### config.mk
export PLATFORM = asap7
export DESIGN_NAME = onehot_to_thermo
export DESIGN_NICKNAME = d
export VERILOG_FILES = /design/src/rtl/onehot_to_thermo.sv
export SDC_FILE = /design/constraint.sdc
export NUM_CORES = 1
export LEC_CHECK = 0
export ABC_AREA = 1
export BUFFER_PORTS_ARGS = -buffer_cell BUFx2_ASAP7_75t_R
export CAP_MARGIN = 40
export CORE_MARGIN = 1
export CORE_UTILIZATION = 50
export CORNER = BC
export CTS_CLUSTER_SIZE = 40
export DETAILED_ROUTE_END_ITERATION = 12
export PLACE_DENSITY = 0.87
export SKIP_CTS_REPAIR_TIMING = 1
export SYNTH_ARGS = -nofsm -noshare
export SYNTH_HDL_FRONTEND = slang
export SYNTH_SLANG_ARGS = --single-unit
export TNS_END_PERCENT = 20
### constraint.sdc
# times in ps, capacitances in fF
create_clock -name clk -period 190 [get_ports clk]
set_input_delay 38 -clock clk [delete_from_list [all_inputs] [get_ports clk]]
set_output_delay 38 -clock clk [all_outputs]
set_load 2 [all_outputs]
### src/rtl/onehot_to_thermo.sv
// onehot_to_thermo: registers a 16-bit one-hot level code as a 15-bit
// thermometer code plus binary level, behind a one-deep valid/ready stage.
//
// Ports:
//   clk, rst_n        clock, asynchronous active-low reset
//   in_valid/in_ready input handshake; onehot sampled on acceptance
//   out_valid/out_ready output handshake; thermo/level/out_err held
//   out_err           held word came from a zero or multi-hot code
//   err_sticky        illegal code accepted since reset or clr_err
//   clr_err           synchronous clear of err_sticky (and err_cnt)
//   err_cnt           saturating illegal count, only with ONEHOT_ERR_CNT_EN
//
// Build option: define ONEHOT_ERR_CNT_EN to add the err_cnt port/counter.

module onehot_to_thermo (
    input  logic        clk,
    input  logic        rst_n,
    input  logic        in_valid,
    output logic        in_ready,
    input  logic [15:0] onehot,
    output logic        out_valid,
    input  logic        out_ready,
    output logic [14:0] thermo,
    output logic [3:0]  level,
    output logic        out_err,
    output logic        err_sticky,
`ifdef ONEHOT_ERR_CNT_EN
    input  logic        clr_err,
    output logic [7:0]  err_cnt
`else
    input  logic        clr_err
`endif
);

    logic        accept;
    logic [3:0]  enc_level;
    logic [14:0] enc_thermo;
    logic        enc_err;
    logic        bad_accept;

    // The stage can take a new word when empty or when the held word
    // leaves on this same edge, giving one word per cycle.
    assign in_ready   = !out_valid || out_ready;
    assign accept     = in_valid && in_ready;
    assign bad_accept = accept && enc_err;

    // Highest set bit wins, so multi-hot codes still map to a level.
    always_comb begin
        enc_level = 4'd0;
        for (int i = 0; i < 16; i++) begin
            if (onehot[i]) begin
                enc_level = 4'(i);
            end
        end
    end

    always_comb begin
        enc_thermo = '0;
        for (int i = 0; i < 15; i++) begin
            enc_thermo[i] = (4'(i) < enc_level);
        end
    end

    // Illegal when empty or when more than one bit is set.
    assign enc_err = (onehot == 16'h0000) ||
                     ((onehot & (onehot - 16'd1)) != 16'h0000);

    always_ff @(posedge clk or negedge rst_n) begin
        if (!rst_n) begin
            out_valid <= 1'b0;
        end else if (accept) begin
            out_valid <= 1'b1;
        end else if (out_ready) begin
            out_valid <= 1'b0;
        end
    end

    always_ff @(posedge clk or negedge rst_n) begin
        if (!rst_n) begin
            thermo  <= '0;
            level   <= '0;
            out_err <= 1'b0;
        end else if (accept) begin
            thermo  <= enc_thermo;
            level   <= enc_level;
            out_err <= enc_err;
        end
    end

    // Setting takes priority over a clear in the same cycle.
    always_ff @(posedge clk or negedge rst_n) begin
        if (!rst_n) begin
            err_sticky <= 1'b0;
        end else if (bad_accept) begin
            err_sticky <= 1'b1;
        end else if (clr_err) begin
            err_sticky <= 1'b0;
        end
    end

`ifdef ONEHOT_ERR_CNT_EN
    // Clear restarts counting, so a same-cycle illegal word counts as 1.
    always_ff @(posedge clk or negedge rst_n) begin
        if (!rst_n) begin
            err_cnt <= 8'h00;
        end else if (clr_err) begin
            err_cnt <= bad_accept ? 8'h01 : 8'h00;
        end else if (bad_accept && (err_cnt != 8'hFF)) begin
            err_cnt <= err_cnt + 8'h01;
        end
    end
`endif

endmodule

### asap7_excerpts/config.mk
# Excerpt of asap7/config.mk
# The design's config.mk overrides what is set with ?=.
export DONT_USE_CELLS          = *x1p*_ASAP7* *xp*_ASAP7*
export DONT_USE_CELLS          += SDF* ICG*
export MIN_ROUTING_LAYER       ?= M2
export MIN_CLK_ROUTING_LAYER   ?= M4
export MAX_ROUTING_LAYER       ?= M7
### asap7_excerpts/tech.lef
# Excerpt of asap7/lef/asap7_tech_1x_201209.lef
LAYER M2
  TYPE ROUTING ;
  DIRECTION HORIZONTAL ;
  WIDTH 0.018 ;
  PITCH 0.045 0.036 ;
END M2
LAYER M3
  TYPE ROUTING ;
  DIRECTION VERTICAL ;
  PITCH 0.036 ;
  WIDTH 0.018 ;
END M3
LAYER M4
  TYPE ROUTING ;
  DIRECTION HORIZONTAL ;
  PITCH 0.048 ;
  WIDTH 0.024 ;
END M4
LAYER M5
  TYPE ROUTING ;
  DIRECTION VERTICAL ;
  PITCH 0.048 ;
  WIDTH 0.024 ;
END M5
LAYER M6
  TYPE ROUTING ;
  DIRECTION HORIZONTAL ;
  PITCH 0.064 ;
  WIDTH 0.032 ;
END M6
LAYER M7
  TYPE ROUTING ;
  DIRECTION VERTICAL ;
  PITCH 0.064 ;
  WIDTH 0.032 ;
  TYPE ROUTING ;
  DIRECTION VERTICAL ;
END M7
# Excerpt of asap7/lef/asap7sc7p5t_28_R_1x_220121a.lef
SITE asap7sc7p5t
  CLASS CORE ;
  SIZE 0.054 BY 0.270 ;
END asap7sc7p5t
### asap7_excerpts/setRC.tcl
# Excerpt of asap7/setRC.tcl
# kohm/um and fF/um, for estimates until the routed wires are extracted.
set_layer_rc -layer M2 -resistance 4.62311E-02 -capacitance 1.84542E-01
set_layer_rc -layer M3 -resistance 3.63251E-02 -capacitance 1.53955E-01
set_layer_rc -layer M4 -resistance 2.03083E-02 -capacitance 1.89434E-01
set_layer_rc -layer M5 -resistance 1.93005E-02 -capacitance 1.71593E-01
set_layer_rc -layer M6 -resistance 1.18619E-02 -capacitance 1.76146E-01
set_layer_rc -layer M7 -resistance 1.25311E-02 -capacitance 1.47030E-01
set_wire_rc -signal -resistance 3.23151E-02 -capacitance 1.73323E-01
set_wire_rc -clock -resistance 5.13971E-02 -capacitance 1.44549E-01
### asap7_excerpts/cells.lib
/* Excerpt of the cell library that the flow read, with its values unchanged. Cells: for some kinds
   of gate, the type with the most total area after synthesis of the first run. Some cells of the
   worst setup path after synthesis of the first run are included. Delay tables are given for some
   arcs of that path. All files have the units and conditions of the first. Everything else is left
   out. */
/* asap7/lib/NLDM/asap7sc7p5t_AO_RVT_FF_nldm_211120.lib.gz */
library (asap7sc7p5t_AO_RVT_FF_nldm_211120) {
  delay_model : table_lookup;
  capacitive_load_unit (1,ff);
  leakage_power_unit : "1pW";
  time_unit : "1ps";
  voltage_unit : "1V";
  nom_temperature : 0;
  nom_voltage : 0.77;
  operating_conditions (PVT_0P77V_0C) {
    process : 1;
    temperature : 0;
    voltage : 0.77;
  }
  cell (AO21x1_ASAP7_75t_R) {
    area : 0.08748;
    leakage_power () {
      value : 82.0151;
    }
    pin (Y) {
      direction : output;
      function : "(A1 * A2) + (B)";
      max_capacitance : 46.08;
    }
    pin (A1) {
      direction : input;
      capacitance : 0.620008;
    }
    pin (A2) {
      direction : input;
      capacitance : 0.634173;
    }
    pin (B) {
      direction : input;
      capacitance : 0.634463;
    }
  }
}
/* asap7/lib/NLDM/asap7sc7p5t_INVBUF_RVT_FF_nldm_220122.lib.gz */
library (asap7sc7p5t_INVBUF_RVT_FF_nldm_211120) {
  cell (INVx1_ASAP7_75t_R) {
    area : 0.04374;
    leakage_power () {
      value : 32.6162;
    }
    pin (Y) {
      direction : output;
      function : "!A";
      max_capacitance : 46.08;
    }
    pin (A) {
      direction : input;
      capacitance : 0.683716;
    }
  }
}
/* asap7/lib/NLDM/asap7sc7p5t_OA_RVT_FF_nldm_211120.lib.gz */
library (asap7sc7p5t_OA_RVT_FF_nldm_211120) {
  lu_table_template (delay_template_7x7_x1) {
    variable_1 : input_net_transition;
    variable_2 : total_output_net_capacitance;
  }
  cell (OAI21x1_ASAP7_75t_R) {
    area : 0.11664;
    pin (Y) {
      direction : output;
      function : "(!A1 * !A2) + (!B)";
      max_capacitance : 46.08;
      timing () {
        related_pin : "A2";
        timing_sense : negative_unate;
        timing_type : combinational;
        cell_fall (delay_template_7x7_x1) {
          index_1 ("5, 10, 20, 40, 80, 160, 320");
          index_2 ("0.72, 1.44, 2.88, 5.76, 11.52, 23.04, 46.08");
          values ( \
            "6.1407, 7.62529, 10.5357, 16.291, 27.7669, 50.6991, 96.5487", \
            "7.03989, 8.62288, 11.5487, 17.3292, 28.7951, 51.7664, 97.5718", \
            "8.36556, 10.1542, 13.3661, 19.3591, 30.8321, 53.7934, 99.5353", \
            "10.1684, 12.3779, 16.1787, 22.8269, 34.9538, 57.8568, 103.512", \
            "12.2802, 15.118, 19.957, 28.0669, 41.8763, 65.9036, 111.606", \
            "14.4928, 18.3007, 24.6923, 35.2034, 52.0272, 79.6169, 127.832", \
            "16.2646, 21.3055, 29.7408, 43.5864, 65.4117, 99.0525, 155.253" \
          );
        }
      }
    }
    pin (A1) {
      direction : input;
      capacitance : 1.23921;
    }
    pin (A2) {
      direction : input;
      capacitance : 1.07892;
    }
    pin (B) {
      direction : input;
      capacitance : 1.37889;
    }
  }
}
/* asap7/lib/NLDM/asap7sc7p5t_SIMPLE_RVT_FF_nldm_211120.lib.gz */
library (asap7sc7p5t_SIMPLE_RVT_FF_nldm_250407) {
  lu_table_template (delay_template_7x7) {
    variable_1 : input_net_transition;
    variable_2 : total_output_net_capacitance;
  }
  cell (NAND2x1_ASAP7_75t_R) {
    area : 0.08748;
    cell_leakage_power : 73.0228;
    leakage_power () {
      value : 73.0228;
    }
    pin (Y) {
      direction : output;
      function : "(!A) + (!B)";
      max_capacitance : 46.08;
    }
    pin (A) {
      direction : input;
      capacitance : 1.07898;
    }
    pin (B) {
      direction : input;
      capacitance : 1.08055;
    }
  }
  cell (NOR2x1_ASAP7_75t_R) {
    area : 0.08748;
    cell_leakage_power : 45.8729;
    leakage_power () {
      value : 45.8729;
    }
    pin (Y) {
      direction : output;
      function : "(!A * !B)";
      max_capacitance : 46.08;
    }
    pin (A) {
      direction : input;
      capacitance : 1.08944;
    }
    pin (B) {
      direction : input;
      capacitance : 1.10419;
    }
  }
  cell (NOR2x2_ASAP7_75t_R) {
    area : 0.1458;
    pin (Y) {
      direction : output;
      function : "(!A * !B)";
      max_capacitance : 92.16;
      timing () {
        related_pin : "B";
        timing_sense : negative_unate;
        timing_type : combinational;
        cell_rise (delay_template_7x7) {
          index_1 ("5, 10, 20, 40, 80, 160, 320");
          index_2 ("1.44, 2.88, 5.76, 11.52, 23.04, 46.08, 92.16");
          values ( \
            "6.09016, 8.06951, 11.8775, 19.3542, 34.1921, 63.8194, 123.039", \
            "7.48035, 9.57951, 13.4041, 20.9057, 35.7729, 65.4195, 124.63", \
            "9.25752, 12.0381, 16.54, 24.08, 38.9748, 68.6449, 127.871", \
            "11.6423, 15.2468, 21.14, 30.3126, 45.4381, 75.0007, 134.34", \
            "14.76, 19.5049, 27.2185, 39.2934, 57.8292, 88.1072, 147.358", \
            "18.9692, 25.131, 35.1373, 51.0353, 75.4672, 112.901, 173.518", \
            "24.5708, 32.5985, 45.5831, 66.4232, 98.5469, 147.987, 223.113" \
          );
        }
      }
    }
    pin (A) {
      direction : input;
      capacitance : 2.10831;
    }
    pin (B) {
      direction : input;
      capacitance : 2.22658;
    }
  }
}
/* asap7/lib/NLDM/asap7sc7p5t_SEQ_RVT_FF_nldm_220123.lib */
library (asap7sc7p5t_SEQ_RVT_FF_nldm_220123) {
  cell (DFFASRHQNx1_ASAP7_75t_R) {
    area : 0.37908;
    leakage_power () {
      value : 190.671;
    }
    pin (QN) {
      direction : output;
      function : "IQN";
      max_capacitance : 46.08;
    }
    pin (CLK) {
      direction : input;
      capacitance : 0.503152;
    }
    pin (D) {
      direction : input;
      capacitance : 0.623429;
    }
    pin (RESETN) {
      direction : input;
      capacitance : 0.802909;
    }
    pin (SETN) {
      direction : input;
      capacitance : 1.16446;
    }
    ff (IQN,IQNN) {
      clear : "!SETN";
      clocked_on : "CLK";
      next_state : "!D";
      preset : "!RESETN";
    }
  }
}
# Cells and area after synthesis of the first run, for the excerpt's cell types
synth_cell_usage:
  columns: ["cell_type", "count", "area_um2"]
  rows:
  - ["DFFASRHQNx1", 21, 7.961]
  - ["INVx1", 37, 1.618]
  - ["AO21x1", 15, 1.312]
  - ["NAND2x1", 13, 1.137]
  - ["NOR2x1", 12, 1.050]
  - ["OAI21x1", 9, 1.050]
  - ["NOR2x2", 2, 0.292]
  - ["types not in the excerpt (24)", 52, 5.919]
  - ["total", 161, 20.339]

# Worst setup path after synthesis of the first run, arc by arc
# OpenSTA, ideal clock, no wires.
synth_path_start:
  kind: "input to register"
  input_arrival_ps: 38.0
synth_path_arcs:
  columns: ["cell_type", "pins", "edges", "in_slew_ps", "load_fF", "cell_delay_ps", "out_arrival_ps"]
  rows:
  - ["BUFx6f", "A -> Y", "fall -> fall", 0.0, 7.75, 12.5, 50.5]
  - ["NOR2x2", "B -> Y", "fall -> rise", 10.0, 3.97, 11.0, 61.6]
  - ["NAND2x2", "A -> Y", "rise -> fall", 15.7, 1.97, 7.8, 69.3]
  - ["INVx2", "A -> Y", "fall -> rise", 11.2, 2.88, 8.8, 78.2]
  - ["AND3x2", "C -> Y", "rise -> rise", 11.2, 3.25, 25.3, 103.4]
  - ["AOI211x1", "A1 -> Y", "rise -> fall", 15.8, 1.42, 16.2, 119.6]
  - ["NAND3x1", "A -> Y", "fall -> rise", 23.3, 1.08, 13.2, 132.8]
  - ["OAI21x1", "A2 -> Y", "rise -> fall", 16.7, 2.16, 11.2, 144.0]
  - ["NAND2x1", "B -> Y", "fall -> rise", 15.6, 0.62, 8.7, 152.7]
synth_capture:
  arrival_time_ps: 152.7
  t_required_ps: 175.1
  slack_ps: 22.3

==> reports/summary.txt, run 1 <==
Status - finished clean
Fin util - 67.45%
Crit. End Element - flip-flop
RSZ-0062 raised after global routing - no
Overall Global Routing Usage - 7.215%
Post-DRT Antenna Nets - 0
RR Endpoint - thermo[8]$_DFFE_PN0P_
DP Area - 26.01 µm²
# nets final - 254
FF-to-FF path depth - 8
Placement Setup Slack - 6.934 ps
Critical Path Source Type - flip-flop
Worst hold slack - 7.808 ps
DP HPWL - 328.7 µm
R2R Setup Slk - 13 ps
First-pass GRT wire length - 642 µm
Total Routed Length - 375 µm
Seq/Total Area, Yosys - 39.14%
Clock root cell - BUFx2
Antenna cells - 0
Cell taking the most area after synthesis - DFFASRHQNx1
Max Slew Vio Count - 0
Clock Path Buffers - 2
CTS tree - done
Yosys cell types - 31
Top post-synthesis cells by area - DFFASRHQNx1, INVx1, AO21x1
Initial DRC count - 20
Yosys warns - 1
Clock Pin Slew Worst Setup and Hold Paths - 27 ps
Clk_skew - 3.540 ps
Setup TNS Final - 0 ps
Worst slew pin tran - 66.88 ps
TritonCTS Sinks - 21
Post-Syn Area per Cell - 0.1263 µm²
#FFs+latches synth - 21
Clk Latency, worst-skew pair - 35 ps
Pwr Density - 15,740 nW/µm²
DRT Pass-1 Iters - 2
Fmax - 5650 MHz
Cts bufs inserted - 3
Final Setup Violations - 0
Fin crit period - 177.0 ps
Total number of vias - 1,539
Top cells by count, synth - INVx1, DFFASRHQNx1, AO21x1
DRC - 0
Crit-path leading delay family - simple AND/OR/NAND/NOR gates
Chip Width - 8.377 µm
GP Congestion - 0.4966
Worst hold-check path type - in2async
Rows - 23
Final WS setup - 13.02 ps
Chip height - 8.377 µm
Layout cell share with drive strength beyond 1 - 33.62%
H-tree Lvls - 1
Vias per cell - 5.536
RR Startpoint - out_valid$_DFFE_PN0P_
Count leader, synth - INVx1
Peak VDD IR - 5.067 mV
FFs w/ async S/R, synth - 100.0%
Buf+Inv Stages, Crit Path - 2
Final Cycle Share - 93.15%
Die area - 70.17 µm²
Hold Vio Cnt, Final - 0
Critical Path RT - 211 ps
WS Path Type - reg2reg
Crit-path max cell delay - 46 ps
Worst Path Arrival - 198 ps
Most used flip-flop cell after synthesis - DFFASRHQNx1
Area Overhead vs Synth - 30.11%
Crit-path max FO - 9
Initial core utilization - 51.84%
Critical path, cell by cell - INVx2, NAND2x2, AND2x6, INVx3, NOR2x1, OA21x2, AOI21x1, OAI21x1
I/O Buffers - 43
Vias in the first global route - 1,562
WL/cell - 1.349 µm
Top-area cell type share of the netlist area - 39.14%
Static Leakage - 0.01341 µW
Pin count of the biggest net entering global routing - 22
Rel. slew slack - 79.10%
Max_cap viols - 0
Top Ports - 44
Fin area - 26.46 µm²
CP max stage cell - DFFASRHQNx1
Grt total ovfl - 0
Cells after Synth - 161
Total core area - 39.23 µm²
Mapped Area - 20.34 µm²
through the flow:
stage,std cells,power (µW)
2_1_floorplan,181,265.6
3_3_place_gp,274,312.7
3_5_place_dp,274,314.6
4_1_cts,278,419.3
5_1_grt,278,431.1
6_report,278,416.5
logic make-up after synthesis:
logic type / after synthesis / synth area share [%]
AND/OR/NAND/NOR: 49 / 24.87
AO/OA/AOI/OAI: 45 / 24.52
buffers and inverters: 44 / 10.61
flip-flops: 21 / 39.14
adder cells (fa/ha/maj): 1 / 0.6452
other: 1 / 0.2151
worst register-to-register path: cells and delay by family, from the launching register on:
| family | cells | stage delay [ps] |
|---|---|---|
| buffers and inverters | 2 | 25 |
| AOI/OAI and AO/OA | 3 | 37 |
| and+or+nand+nor | 3 | 55 |
| DFF | 1 | 46 |
sequential cells by signal (all words and copies together) (netlist names):
signal      flops
out_err         1
thermo         15
err_sticky      1
level           3
out_valid       1
routing by layer:
metal  wire length (µm)  up-vias  global-route usage, %  part of all wire [%]
M1                    -      627                      -                     -
M2                  127      799                  15.11                    34
M3                  186       86                  14.91                    50
M4                   40       27                  2.461                    11
M5                   21        0                  2.899                   5.6
M6                    0        0                      0                     0
M7                    0        -                      0                     0
how the worst max path moves through the flow:
stage                     startpoint               endpoint  slack [ps]  cells past startpoint
2_1_floorplan             onehot[15]    out_err$_DFFE_PN0P_          22                      9
3_3_place_gp               onehot[2]  thermo[4]$_DFFE_PN0P_           8                     10
3_5_place_dp               onehot[7]    out_err$_DFFE_PN0P_           7                      8
4_1_cts        out_valid$_DFFE_PN0P_  thermo[8]$_DFFE_PN0P_          15                      8
5_1_grt        out_valid$_DFFE_PN0P_  thermo[8]$_DFFE_PN0P_           7                      8
6_report       out_valid$_DFFE_PN0P_  thermo[8]$_DFFE_PN0P_          13                      8
cell type report:
class | instances | area [µm²]
Clock buffer | 4 | 0.4520
Inverter | 41 | 1.866
Timing Repair Buffer | 50 | 3.747
Multi-Input combinational cell | 95 | 10.18
Fill cell | 234 | 12.77
Tie cell | 21 | 0.9185
Sequential cell | 21 | 7.961
Tap cell | 46 | 1.341
power breakdown:
| group | switching [µW] | total, µW | internal (µW) |
|---|---|---|---|
| sequential | 8.66 | 172 | 164 |
| clock | 50.2 | 107 | 57.0 |
| combinational | 78.3 | 137 | 58.5 |
cell usage in the layout (no fill, tap or decap), types with 2 or more instances in the layout:
master	count
OR2x2	2
AO21x1	15
OAI21x1	9
INVx1	37
BUFx3	7
TIEHIx1	21
AOI211x1	2
NAND2x2	2
NOR2x2	2
BUFx2	46
AND3x1	6
INVx2	3
OA21x2	5
NAND2x1	13
AOI22x1	3
NAND3x1	2
AOI21x1	9
NOR2x1	12
DFFASRHQNx1	21
AND2x2	3
Note: power is estimated with default switching activity, not from simulation.
==> inputs of run 2 (changes only) <==
- BUFFER_PORTS_ARGS: -buffer_cell BUFx2_ASAP7_75t_R -> unset
- DONT_BUFFER_PORTS: unset -> 1
- PLACE_DENSITY: 0.87 -> 0.78
- SKIP_CTS_REPAIR_TIMING: 1 -> unset
==> run 2 against run 1 <==
- critical path depth is the same
- sequential share of layout area rose by 4.6 points
- count of clock-buffer cells in the layout is the same
- total power shrank 16%
- setup slack improved by 4.4 ps
- fmax is 2.5% higher
- clock power fell by 27%
- clock skew is 0.97 ps lower
- routed wire length rose by 1.3%
==> reports/summary.txt, run 2 (synthesized netlist as in run 1, its figures left out) <==
WL/cell - 1.631 µm (+21%)
Rows - 23 (unchanged)
Static Leakage - 0.01080 µW (-19%)
RR Endpoint - thermo[8]$_DFFE_PN0P_
Total number of vias - 1,420 (-7.7%)
Layout cell share with drive strength beyond 1 - 17.65% (-16 points)
Worst slew pin tran - 67.14 ps (+0.2547 ps)
Antenna cells - 0 (unchanged)
Max Slew Vio Count - 0 (unchanged)
Chip Width - 8.377 µm (unchanged)
Max_cap viols - 0 (unchanged)
First-pass GRT wire length - 620 µm (-3.4%)
Crit-path max cell delay - 45 ps (about the same)
Final Setup Violations - 0 (unchanged)
Initial core utilization - 51.84% (unchanged)
Initial DRC count - 31 (+55%)
Critical Path RT - 211 ps (about the same)
Total core area - 39.23 µm² (unchanged)
Setup TNS Final - 0 ps (unchanged)
Most frequent cells in the layout - INVx1, DFFASRHQNx1, TIEHIx1
RSZ-0062 raised after global routing - no
Vias in the first global route - 1,417 (-9.3%)
Status - finished clean
Post-DRT Antenna Nets - 0 (unchanged)
Critical Path Source Type - flip-flop
Critical path, cell by cell - INVx2, NAND2x2, AND2x6, INVx3, NOR2x1, OA21x2, AOI21x1, OAI21x1
DP Area - 22.53 µm² (-13%)
TritonCTS Sinks - 21 (unchanged)
Overall Global Routing Usage - 7.014% (-0.20 points)
Min-delay src - onehot[15]
WHS Path Cells - 2
Fin crit period - 172.6 ps (-4.371 ps)
R2R Setup Slk - 17 ps (+4 ps)
Worst hold-check path type - in2reg
Biggest regs - thermo (15), level (3)
Largest Register - thermo
Clk Latency, worst-skew pair - 34 ps (about the same)
Most common cell after layout, fill and taps aside - INVx1
Cts bufs inserted - 3 (unchanged)
Worst Path Arrival - 194 ps (-4 ps)
Area Overhead vs Synth - 12.90%
Pwr Density - 15,240 nW/µm² (-3.2%)
CP max stage cell - DFFASRHQNx1
WS Path Type - reg2reg
Rel. slew slack - 79.02% (-0.080 points)
RR Startpoint - out_valid$_DFFE_PN0P_
# Post-CTS Setup Buffers - 0
Vias per cell - 6.094 (+10%)
FF-to-FF path depth - 8 (unchanged)
Max reg flops - 15 (unchanged)
GP Congestion - 0.5587 (+13%)
Crit. End Element - flip-flop
WP depth - 8 (unchanged)
Hold Vio Cnt, Final - 0 (unchanged)
Pin count of the biggest net entering global routing - 22 (unchanged)
Total Routed Length - 380 µm (+1.3%)
Crit-path leading delay family - simple AND/OR/NAND/NOR gates
Final Cycle Share - 90.85% (-2.3 points)
Fmax - 5793 MHz (+2.5%)
Fin area - 22.96 µm² (-13%)
Buf+Inv Stages, Crit Path - 2 (unchanged)
Clk_skew - 2.567 ps (-0.9732 ps)
Die area - 70.17 µm² (unchanged)
# nets final - 209 (-18%)
Peak VDD IR - 4.506 mV (-11%)
DRC - 0 (unchanged)
I/O Buffers - 0 (-100%)
Clock Path Buffers - 2 (unchanged)
Filler Cell Count - 231 (-1.3%)
CTS tree - done
Total power - 350.0 µW (-16%)
Post_cts resized - 0
Grt total ovfl - 0 (unchanged)
WHS Endpoint - level[0]$_DFFE_PN0P_
Clock Pin Slew Worst Setup and Hold Paths - 26 ps (about the same)
Clock root cell - BUFx2
DP HPWL - 320.6 µm (-2.5%)
Chip height - 8.377 µm (unchanged)
Hold-fix buffers, CTS - 1
Crit-path max FO - 12 (+3)
Top Ports - 44 (unchanged)
H-tree Lvls - 1 (unchanged)
DRT Pass-1 Iters - 2 (unchanged)
## run 2: area by class of cell
cell class | count | area [µm²] | area share [%]
Clock buffer | 4 | 0.2916 | 1.270
Sequential cell | 21 | 7.961 | 34.67
Tap cell | 46 | 1.341 | 5.841
Multi-Input combinational cell | 95 | 10.18 | 44.32
Inverter | 41 | 1.866 | 8.127
Tie cell | 21 | 0.9185 | 4.000
Timing Repair Buffer | 5 | 0.4082 | 1.778
## run 2: through the flow
step | cells | util [%] | setup WS (ps) | hold slack, ps
final | 233 | 58.53 | 17.39 | 2.112
after global routing | 233 | 58.53 | 11.58 | 2.498
after CTS | 232 | 58.34 | 18.05 | 1.121
after detailed placement | 227 | 57.41 | 18.52 | 21.43
after global placement | 227 | 57.41 | 19.13 | 21.54
after floorplan | 181 | - | 22.33 | 21.10
## run 2: how the worst max path moves through the flow
stage	start	endpoint
2_1_floorplan	onehot[15]	out_err$_DFFE_PN0P_
3_3_place_gp	onehot[4]	err_sticky$_DFFE_PN0P_
3_5_place_dp	onehot[4]	err_sticky$_DFFE_PN0P_
4_1_cts	out_valid$_DFFE_PN0P_	thermo[8]$_DFFE_PN0P_
5_1_grt	out_valid$_DFFE_PN0P_	thermo[8]$_DFFE_PN0P_
6_report	out_valid$_DFFE_PN0P_	thermo[8]$_DFFE_PN0P_
## run 2: report_power, final
| group | switching [µW] | total (µW) | internal (µW) |
|---|---|---|---|
| logic | 64.0 | 99.6 | 35.6 |
| clock network | 49.8 | 78.1 | 28.2 |
| registers | 8.52 | 172 | 164 |
| total | 122 | 350 | 228 |
## run 2: routing by layer
metal | share of wire (%) | GRT usage, % | wire length [µm] | up-vias
M7 | 0 | 0 | 0 | -
M6 | 0 | 0 | 0 | 0
M5 | 7.6 | 3.151 | 29 | 0
M4 | 11 | 2.401 | 41 | 25
M3 | 48 | 14.68 | 183 | 100
M2 | 33 | 14.17 | 125 | 758
M1 | - | - | - | 537
